File: src/rtl/sr_cmd_gen_pkg.sv
//------------------------------------------------------------------------------
// sr_cmd_gen_pkg : shared state encodings and constants for sr_cmd_gen
// Rev 1.0
//------------------------------------------------------------------------------
`default_nettype none

package sr_cmd_gen_pkg;

  typedef enum logic [0:0] {
    Q_LOW  = 1'b0,
    Q_HIGH = 1'b1
  } q_state_e;

  localparam int PRIO_CLR                = 0;
  localparam int PRIO_SET                = 1;
  localparam int DEFAULT_DEBOUNCE_CYCLES = 4;
  localparam int DEFAULT_CNT_W           = 3;

endpackage

`default_nettype wire

File: src/rtl/sr_debounce.sv
//------------------------------------------------------------------------------
// sr_debounce : 2-flop synchroniser, counting debouncer and rising-edge detect
// Rev 1.0
//------------------------------------------------------------------------------
`default_nettype none

module sr_debounce #(
  parameter int DEBOUNCE_CYCLES = 4,
  parameter int CNT_W           = 3
) (
  input  logic clk,
  input  logic rst,
  input  logic din,
  output logic stable,
  output logic rise
);

  localparam logic [CNT_W-1:0] c_cnt_last = CNT_W'(DEBOUNCE_CYCLES - 1);

  logic             r_sync1;
  logic             r_sync2;
  logic [CNT_W-1:0] r_cnt;
  logic             r_stable;
  logic             r_stable_d;

  always_ff @(posedge clk) begin
    if (rst) begin
      r_sync1    <= 1'b0;
      r_sync2    <= 1'b0;
      r_cnt      <= '0;
      r_stable   <= 1'b0;
      r_stable_d <= 1'b0;
    end else begin
      r_sync1    <= din;
      r_sync2    <= r_sync1;
      r_stable_d <= r_stable;
      // Any sample matching the stable level restarts the run, so bounces never accumulate.
      if (r_sync2 == r_stable) begin
        r_cnt <= '0;
      end else if (r_cnt == c_cnt_last) begin
        r_stable <= r_sync2;
        r_cnt    <= '0;
      end else begin
        r_cnt <= r_cnt + 1'b1;
      end
    end
  end

  assign stable = r_stable;
  assign rise   = r_stable & ~r_stable_d;

endmodule

`default_nettype wire

File: src/rtl/sr_cmd_gen.sv
//------------------------------------------------------------------------------
// sr_cmd_gen : debounced set/clear requests to conflict-free SR pulses
// Rev 1.0
//------------------------------------------------------------------------------
`default_nettype none

module sr_cmd_gen
  import sr_cmd_gen_pkg::*;
#(
  parameter int DEBOUNCE_CYCLES = DEFAULT_DEBOUNCE_CYCLES,
  parameter int CNT_W           = DEFAULT_CNT_W,
  parameter int SET_PRIORITY    = PRIO_CLR
) (
  input  logic clk,
  input  logic rst,
  input  logic set_in,
  input  logic clr_in,
  output logic s,
  output logic r,
  output logic q_exp,
  output logic conflict,
  output logic ignored
);

  logic     w_set_req;
  logic     w_clr_req;
  logic     w_set_stable_unused;
  logic     w_clr_stable_unused;
  logic     w_set_act;
  logic     w_clr_act;
  logic     w_s;
  logic     w_r;
  logic     w_conflict;
  logic     w_ignored;
  q_state_e w_next_state;

  q_state_e r_state;
  logic     r_s;
  logic     r_r;
  logic     r_conflict;
  logic     r_ignored;

  sr_debounce #(
    .DEBOUNCE_CYCLES (DEBOUNCE_CYCLES),
    .CNT_W           (CNT_W)
  ) u_set_db (
    .clk    (clk),
    .rst    (rst),
    .din    (set_in),
    .stable (w_set_stable_unused),
    .rise   (w_set_req)
  );

  sr_debounce #(
    .DEBOUNCE_CYCLES (DEBOUNCE_CYCLES),
    .CNT_W           (CNT_W)
  ) u_clr_db (
    .clk    (clk),
    .rst    (rst),
    .din    (clr_in),
    .stable (w_clr_stable_unused),
    .rise   (w_clr_req)
  );

  always_ff @(posedge clk) begin
    if (rst) begin
      r_state    <= Q_LOW;
      r_s        <= 1'b0;
      r_r        <= 1'b0;
      r_conflict <= 1'b0;
      r_ignored  <= 1'b0;
    end else begin
      r_state    <= w_next_state;
      r_s        <= w_s;
      r_r        <= w_r;
      r_conflict <= w_conflict;
      r_ignored  <= w_ignored;
    end
  end

  always_comb begin
    w_next_state = r_state;
    w_s          = 1'b0;
    w_r          = 1'b0;
    w_conflict   = 1'b0;
    w_ignored    = 1'b0;
    w_set_act    = w_set_req;
    w_clr_act    = w_clr_req;

    // The loser is dropped here, so at most one of set/clear survives to issue a pulse.
    if (w_set_req && w_clr_req) begin
      w_conflict = 1'b1;
      w_ignored  = 1'b1;
      if (SET_PRIORITY == PRIO_SET) begin
        w_clr_act = 1'b0;
      end else begin
        w_set_act = 1'b0;
      end
    end

    if (w_set_act) begin
      if (r_state == Q_LOW) begin
        w_s          = 1'b1;
        w_next_state = Q_HIGH;
      end else begin
        w_ignored = 1'b1;
      end
    end

    if (w_clr_act) begin
      if (r_state == Q_HIGH) begin
        w_r          = 1'b1;
        w_next_state = Q_LOW;
      end else begin
        w_ignored = 1'b1;
      end
    end
  end

  assign s        = r_s;
  assign r        = r_r;
  assign q_exp    = (r_state == Q_HIGH);
  assign conflict = r_conflict;
  assign ignored  = r_ignored;

endmodule

`default_nettype wire

File: config.mk
export PLATFORM = ihp-sg13g2
export DESIGN_NAME = sr_cmd_gen
export DESIGN_NICKNAME = d
export VERILOG_FILES = /design/src/rtl/sr_cmd_gen_pkg.sv /design/src/rtl/sr_debounce.sv /design/src/rtl/sr_cmd_gen.sv
export SDC_FILE = /design/constraint.sdc
export NUM_CORES = 1
export LEC_CHECK = 0
export ABC_AREA = 0
export BUFFER_PORTS_ARGS = -buffer_cell sg13g2_buf_2
export CAP_MARGIN = 40
export CORE_AREA = 20 20 83 86
export CTS_CLUSTER_SIZE = 5
export DETAILED_ROUTE_END_ITERATION = 8
export DIE_AREA = 0 0 103 106
export GPL_ROUTABILITY_DRIVEN = 0
export HOLD_SLACK_MARGIN = 0.1
export SYNTH_ARGS = -nofsm -noshare
export SYNTH_HDL_FRONTEND = slang
export SYNTH_HIERARCHICAL = 1
export SYNTH_SLANG_ARGS = --single-unit
File: constraint.sdc
create_clock -name clk -period 1.5 [get_ports clk]
set_input_delay 0.15 -clock clk [delete_from_list [all_inputs] [get_ports clk]]
set_output_delay 0.15 -clock clk [all_outputs]
set_load 0.01 [all_outputs]
==> Word-level counts from Yosys, hierarchy flattened <==
Index checks and enable logic that the tools add are counted.
{ "op_classes": {"reduce_logical": 7, "n_eq_ne": 4, "n_mux": 11, "addsub": 2, "bitwise_logic": 8} }
{ "op_table": {"columns": ["cell", "count"], "rows": [
  ["$mux 1", 11],
  ["$add 3x1->3 const B", 2],
  ["$eq 3x2->1 const B", 2],
  ["$not 1->1", 6],
  ["$reduce_or 3->1", 2],
  ["$reduce_and 2->1", 2],
  ["$reduce_or 2->1", 2],
  ["$and 1x1->1", 2],
  ["$eq 1x1->1", 2],
  ["$logic_and 1x1->1", 1]
]} }
{ "word_totals": {"output_inout_bits": 5, "in_bits": 4, "ff_bits": 19} }

==> Depth between registers and ports, before layout <==
Gate-level depths: netlist (run 1).
{ "logic_depth": {"depth_word": 8, "depth_mapped": 3} }

==> Cells and area by module <==
The synthesis (run 1) kept the hierarchy.
{ "modules_own_cells": {"columns": ["module", "seq_area_each_um2", "instances", "cells_per_inst", "area_per_inst_um2"], "rows": [
  ["sr_debounce", 342.9, 2, 22, 509.8],
  ["sr_cmd_gen", 244.9, 1, 16, 352.0]
]} }

==> Worst setup path before layout (run 1) <==
Ideal clock, no wire load.
{ "synth_timing": {"kind": "reg2reg", "startpoint": "reg u_clr_db.r_stable, in the netlist u_clr_db/stable", "endpoint": "reg r_r, in the netlist r", "arrival_time_ps": 564, "n_path_buf": 0, "period_less_slack_ps": 681, "stages_incl_launch_ff": 4, "setup_slack_ps": 819, "path_cell_list": "dfrbpq_1 nor2b_1 nor2b_2 and2_1"} }
{ "synth_between": {"elab_chain_cells": 3} }
{ "synth_lines": {"columns": ["element", "line", "source"], "rows": [
  ["from (decl)", "sr_debounce.sv:23", "logic r_stable;"],
  ["from (signal assigned)", "sr_debounce.sv:41", "r_stable <= r_sync2;"],
  ["$and 1x1->1", "sr_debounce.sv:50", "assign rise = r_stable & ~r_stable_d;"],
  ["net w_clr_act", "sr_cmd_gen.sv:30", "logic w_clr_act;"],
  ["$not 1->1 (no source line)", null, null],
  ["$reduce_or 2->1 (no source line)", null, null],
  ["to (signal assigned)", "sr_cmd_gen.sv:75", "r_r <= w_r;"],
  ["to (decl)", "sr_cmd_gen.sv:39", "logic r_r;"]
]} }
The timed path passes the listed nets, and every way through them passes these cells.
A chain may end at the register's enable or synchronous reset.

==> Worst setup path in the final report (run 1) <==
{ "layout_timing": {"startpoint": "reg u_clr_db.r_stable, in the netlist u_clr_db/stable", "endpoint": "reg r_conflict, in the netlist conflict"} }
{ "layout_between": {"elab_chain_cells": 3} }
{ "layout_lines": {"columns": ["element", "line", "source"], "rows": [
  ["$and 1x1->1", "sr_debounce.sv:50", null],
  ["net w_clr_act", "sr_cmd_gen.sv:30", null],
  ["$logic_and 1x1->1", "sr_cmd_gen.sv:91", "if (w_set_req && w_clr_req) begin"],
  ["$mux 1", "sr_cmd_gen.sv:91", null],
  ["to (signal assigned)", "sr_cmd_gen.sv:76", "r_conflict <= w_conflict;"],
  ["to (decl)", "sr_cmd_gen.sv:40", "logic r_conflict;"]
]} }
The timed path passes the listed nets, and every way through them passes these cells.

==> out/results.txt, run 1 <==
Status: finished, final reports clean
CP max FO: 4
DP Cell Count: 86
Synth Flop Type: dfrbpq_1
Area of the multi-input gates: 402.8 um2
Register Area: 930.8 um2
Initial Utilization: 0.3635
Gr usage total: 0.02370
Ports: 9
Via count: 425
Post-DRT Antenna Nets: 0
Mean area per synthesized cell: 22.86 um2
WP data required: 1570 ps
Nets: 99
Initial antenna violation count: 0
Reg2reg path depth: 3
# Post-CTS Setup Buffers: 0
Maximum clock frequency: 1291 MHz
Synth Warn #: 5
Die height: 106 um
Total CTS buffers: 5
Critical Path AT: 840 ps
Reg-to-Reg End: conflict
IO Port Bufs: 8
Pin count of the biggest net entering global routing: 8
# diodes: 0
Crit path launch type: flop
Period minus WS final: 774.7 ps
Power Density: 531.5 nW/um2
DIE WIDTH: 103 um
Tap cells: 0
Slowest CP cell: dfrbpq_1
Core region area: 3774 um2
Final wirelength: 1623 um
Post-route cell area: 1658 um2
Clock Sinks: 19
Clk slew on worst S/H paths: 50 ps
Final Non-Filler Cells: 94
Hold Path Class: in2reg
P&R area growth vs syn: 20.90%
Hpwl dp: 1234 um
Total grt overflow: 0
Via/cell ratio: 4.521
Via count of the first global-routing pass: 444
Hold WS: 125.8 ps
Cells after Synth: 60
First-pass GRT wire length: 2592 um
Max Clock Skew: 3.782 ps
Worst flop-to-flop path startpoint: u_clr_db/stable
Yosys top cell by area: dfrbpq_1
Critical setup path kind: reg2reg
Dpl cell area: 1575 um2
Critical Path End: conflict
Clk buf depth: 2
Final worst path period share: 0.5165
RSZ-0062 raised after global routing: no
Synth top area share: 0.6786
Clock root cell: buf_2
Pins over their fanout limit: 0
Hold-fix buffers at CTS: 0
CP max stage delay: 210 ps
Pre-antenna DRT Iters: 3
Critical Path Start: u_clr_db/stable
Unique masters post-synth: 15
PostCTS Resize Cnt: 0
Worst path cell trace: nor2b_1 -> nor2b_2 -> and2_1
Most common cell in the netlist: dfrbpq_1
Iter 0 DRT Violations: 10
Max-Cap Viols: 0
Final Hold Viols: 0
LEAKAGE: 137.4 nW
Endpoint class of the critical path: flop
#FFs+latches synth: 19
Fillers: 228
# DRC: 0
Rel. slew slack: 0.9312
Worst R2R Setup Slack: 730 ps
Synth top area cells: dfrbpq_1 (68%), nor2b_1 (6.6%), nor4_2 (4.8%)
Worst vdd rail ir drop: 4.189 mV
Setup TNS Final: 0 ps
Slew Limit Fails: 0
Register area share after synthesis: 0.6786
Measured slew at the worst slew-check pin: 172.6 ps
Num rows: 16
Die Area: 10920 um2
Endpoints failing setup: 0
Netlist Area Pre-Place: 1372 um2
Mean routed wirelength per cell: 17.27 um
Worst skew pair latency: 180 ps
Share of layout cells above drive strength 1: 0.1809
CTS tree: built
Synth cell count leaders: dfrbpq_1 (19), nor2b_1 (10), nor3_1 (5)
CTS H-tree depth: 2
==> worst min-delay path by stage <==
stage / cells past startpoint / slack [ps] / from / endpoint
floorplan: 1 / 200 / rst / ignored
global placement: 1 / 250 / u_clr_db/r_sync1 / u_clr_db/r_sync2
detailed placement: 1 / 250 / u_set_db/r_sync1 / u_set_db/r_sync2
CTS: 2 / 100 / set_in / u_set_db/r_sync1
global route: 2 / 110 / rst / u_set_db/r_sync2
finish: 2 / 130 / rst / u_set_db/r_sync2
==> sequential cells by signal (all words and copies together) (netlist names) <==
| register | flops |
|---|---|
| conflict | 1 |
| u_clr_db/stable | 1 |
| u_set_db/r_sync2 | 1 |
| u_clr_db/r_sync2 | 1 |
| r | 1 |
| u_clr_db/r_sync1 | 1 |
| s | 1 |
| q_exp | 1 |
| u_clr_db/r_stable_d | 1 |
| ignored | 1 |
| u_set_db/stable | 1 |
| u_set_db/r_stable_d | 1 |
| u_set_db/r_cnt | 3 |
| u_clr_db/r_cnt | 3 |
| u_set_db/r_sync1 | 1 |
==> layout make-up <==
class	instances	area share
multi-input combinational	35	0.2429
timing repair buffer	12	0.07221
clock buffer	5	0.02735
tie	19	0.08315
clock inverter	1	0.003282
inverter	3	0.009847
sequential	19	0.5613
==> power breakdown <==
part	internal [W]	switching, W
Clock	0.0000682	0.000101
Combinational	0.00000989	0.0000127
Sequential	0.000688	0.00000198
==> cells by family after synthesis <==
logic type             count (synthesis)  share of synthesized area
XOR/XNOR                               4                    0.04233
multiplexers                           2                    0.02646
other                                  3                    0.01587
buffers and inverters                  3                    0.01190
AND/OR/NAND/NOR                       28                     0.2183
flip-flops                            19                     0.6786
AO/OA/AOI/OAI                          1                   0.006614
==> cells in the final DEF (no fill, tap or decap), drive strengths merged <==
cell         instances
dfrbpq              19
tiehi               19
buf                 15
nor2b               11
nor3                 5
and2                 4
inv                  4
xnor2                4
nor4                 3
dlygate4sd3          2
nand3b               2
mux2                 2
nor2                 1
nand2                1
nand2b               1
a21oi                1
==> critical path, delay by kind of cell, from the launching register on <==
family	cells	cell delay, ps
simple gates	3	450
flops	1	210
==> per-layer routing <==
layer	vias up	global-route usage	wire length [um]
Metal5	-	0	0
Metal4	0	0	0
Metal2	168	0.05977	938
Metal1	257	-	-
Metal3	0	0.03818	685
==> through the flow <==
stage	utilization	total power, W	setup WS, ps
2_1_floorplan	-	0.0007107	818.8
4_1_cts	0.4308	0.0008863	712.4
5_1_grt	0.4394	0.0009129	678.8
6_report	0.4394	0.0008814	725.3
3_3_place_gp	0.4173	0.0007190	755.4
3_5_place_dp	0.4173	0.0007195	733.2
(Power assumes the default switching activity.)
==> run 2: changes to the inputs <==
Clock period 1.5 ns to 0.8 ns, I/O delays scaled along.
==> out/results.txt, run 2 (synthesized netlist as in run 1, its figures left out) <==
Status: finished, final reports clean (unchanged)
Worst vdd rail ir drop: 4.481 mV (was 4.189 mV)
DP Worst Slack: 100.8 ps (was 733.2 ps)
Maximum clock frequency: 1358 MHz
Die Area: 10920 um2 (unchanged)
Initial Utilization: 0.3635 (unchanged)
Final worst path period share: 0.9203
Power Density: 981.8 nW/um2 (was 531.5 nW/um2)
Via count of the first global-routing pass: 496 (was 444)
Reg2reg path depth: 3 (unchanged)
Ports: 9 (unchanged)
Via/cell ratio: 4.526 (was 4.521)
Worst Hold Path Cells: 1 (was 2)
CP max FO: 5 (was 4)
Num rows: 16 (unchanged)
IO Port Bufs: 8 (unchanged)
DIE WIDTH: 103 um (unchanged)
DP Cell Count: 88 (was 86)
Core region area: 3774 um2 (unchanged)
Die height: 106 um (unchanged)
Critical setup path kind: in2reg (was reg2reg)
CTS tree: built (unchanged)
RSZ-0062 raised after global routing: no (unchanged)
Total CTS buffers: 5 (unchanged)
Reg-to-Reg End: s (was conflict)
P&R area growth vs syn: 23.41% (was 20.90%)
Wire length on Metal3: 690 um (was 685 um)
Endpoint class of the critical path: flop (unchanged)
Crit path launch type: input port (was flop)
Largest regs: u_clr_db/r_cnt: 3 flops, u_set_db/r_cnt: 3 flops (unchanged)
Worst R2R Setup Slack: 80 ps (was 730 ps)
Iter 0 DRT Violations: 36 (was 10)
LEAKAGE: 135.4 nW (was 137.4 nW)
Clk slew on worst S/H paths: 60 ps (was 50 ps)
Final Hold Viols: 0 (unchanged)
Setup TNS Final: 0 ps (unchanged)
Period minus WS final: 736.2 ps
Worst flop-to-flop path startpoint: u_set_db/stable (was u_clr_db/stable)
Beginning of the worst hold path: u_clr_db/r_sync1 (was rst)
Pins over their fanout limit: 0 (unchanged)
Endpoints failing setup: 0 (unchanged)
Max-Cap Viols: 0 (unchanged)
Worst setup margin: 63.77 ps (was 725.3 ps)
Metal2 Wirelength: 812 um (was 938 um)
# DRC: 0 (unchanged)
Final Non-Filler Cells: 97 (was 94)
# diodes: 0 (unchanged)
Tap cells: 0 (unchanged)
# Post-CTS Setup Buffers: 0 (unchanged)
Gr usage total: 0.02428 (was 0.02370)
Worst skew pair latency: 190 ps (was 180 ps)
Total grt overflow: 0 (unchanged)
Clk buf depth: 2 (unchanged)
Clock Sinks: 19 (unchanged)
Initial antenna violation count: 0 (unchanged)
Slew Limit Fails: 0 (unchanged)
Final wirelength: 1512 um (was 1623 um)
Dpl cell area: 1591 um2 (was 1575 um2)
Metal4 wire length: 9 um (was 0 um)
Most frequent cells in the layout: dfrbpq_1 (19), tiehi (19), buf_2 (15) (was dfrbpq_1 (19), tiehi (19), buf_2 (13))
WP data required: 880 ps (was 1570 ps)
Pre-antenna DRT Iters: 3 (unchanged)
Nets: 102 (was 99)
Mean routed wirelength per cell: 15.59 um (was 17.27 um)
Rel. slew slack: 0.9318 (was 0.9312)
Hpwl dp: 1151 um (was 1234 um)
Critical Path AT: 820 ps (was 840 ps)
Measured slew at the worst slew-check pin: 170.9 ps (was 172.6 ps)
First-pass GRT wire length: 2721 um (was 2592 um)
CTS H-tree depth: 2 (unchanged)
Pin count of the biggest net entering global routing: 7 (was 8)
Post-route cell area: 1693 um2 (was 1658 um2)
Max Clock Skew: 5.174 ps (was 3.782 ps)
Via count: 439 (was 425)
Hold Path Class: reg2reg (was in2reg)
Clock root cell: buf_2 (unchanged)
Share of layout cells above drive strength 1: 0.1959 (was 0.1809)
WHS Endpoint: u_clr_db/r_sync2 (was u_set_db/r_sync2)
Post-DRT Antenna Nets: 0 (unchanged)
==> run 2: cell count changes in the layout (fill, tap and decap cells not counted), sizes merged <==
| cell | before | now |
|---|---|---|
| buf | 15 | 17 |
| dlygate4sd3 | 2 | 3 |
==> run 2: worst max-delay path, stage by stage <==
cell and delay [ps]:
dlygate4sd3_1 360, buf_2 100, buf_2 100, nor2b_1 80
mux2_1 100
==> run 2: metal layers <==
metal | track usage | part of all wire | up-vias
Metal1 | - | - | 265
Metal2 | 0.05931 | 0.54 | 172
Metal3 | 0.04049 | 0.46 | 2
Metal4 | 0 | 0.0060 | 0
Metal5 | 0 | 0 | -
==> run 2: stage by stage <==
step | utilization | power (W) | hold slack (ps)
2_1_floorplan | - | 0.001333 | 132.7
3_3_place_gp | 0.4216 | 0.001350 | 233.6
3_5_place_dp | 0.4216 | 0.001350 | 235.4
6_report | 0.4486 | 0.001662 | 257.1
5_1_grt | 0.4486 | 0.001717 | 285.4
4_1_cts | 0.4481 | 0.001670 | 258.0
==> run 2: timing repair <==
| action | 4_1_cts | 5_1_grt |
|---|---|---|
| resized for setup | 0 | 1 |
| endpoints found under the setup margin | 0 | 1 |
| hold buffers | 3 | 0 |
| endpoints found under the hold margin | 3 | 0 |
==> run 2: final cells by class <==
class / count / area [um2]
clock buffer: 5 / 45.36
tie: 19 / 137.9
timing repair buffer: 15 / 154.2
inverter: 3 / 16.33
sequential: 19 / 930.8
fill: 231 / 2081
clock inverter: 1 / 5.443
multi-input combinational: 35 / 402.8
==> run 2: where the power goes <==
part / internal (W) / total [W] / switching, W
Sequential: 0.00129 / 0.00129 / 0.00000336
Combinational: 0.0000229 / 0.0000471 / 0.0000242
Clock: 0.000128 / 0.000322 / 0.000194
==> run 2: how the worst max path moves through the flow <==
stage / from / endpoint / slack [ps]
floorplan: u_clr_db/stable / r / 120
finish: rst / u_clr_db/stable / 60
global route: rst / u_clr_db/stable / 20
CTS: rst / u_clr_db/stable / 20
detailed placement: u_set_db/stable / s / 100
global placement: u_clr_db/stable / conflict / 120
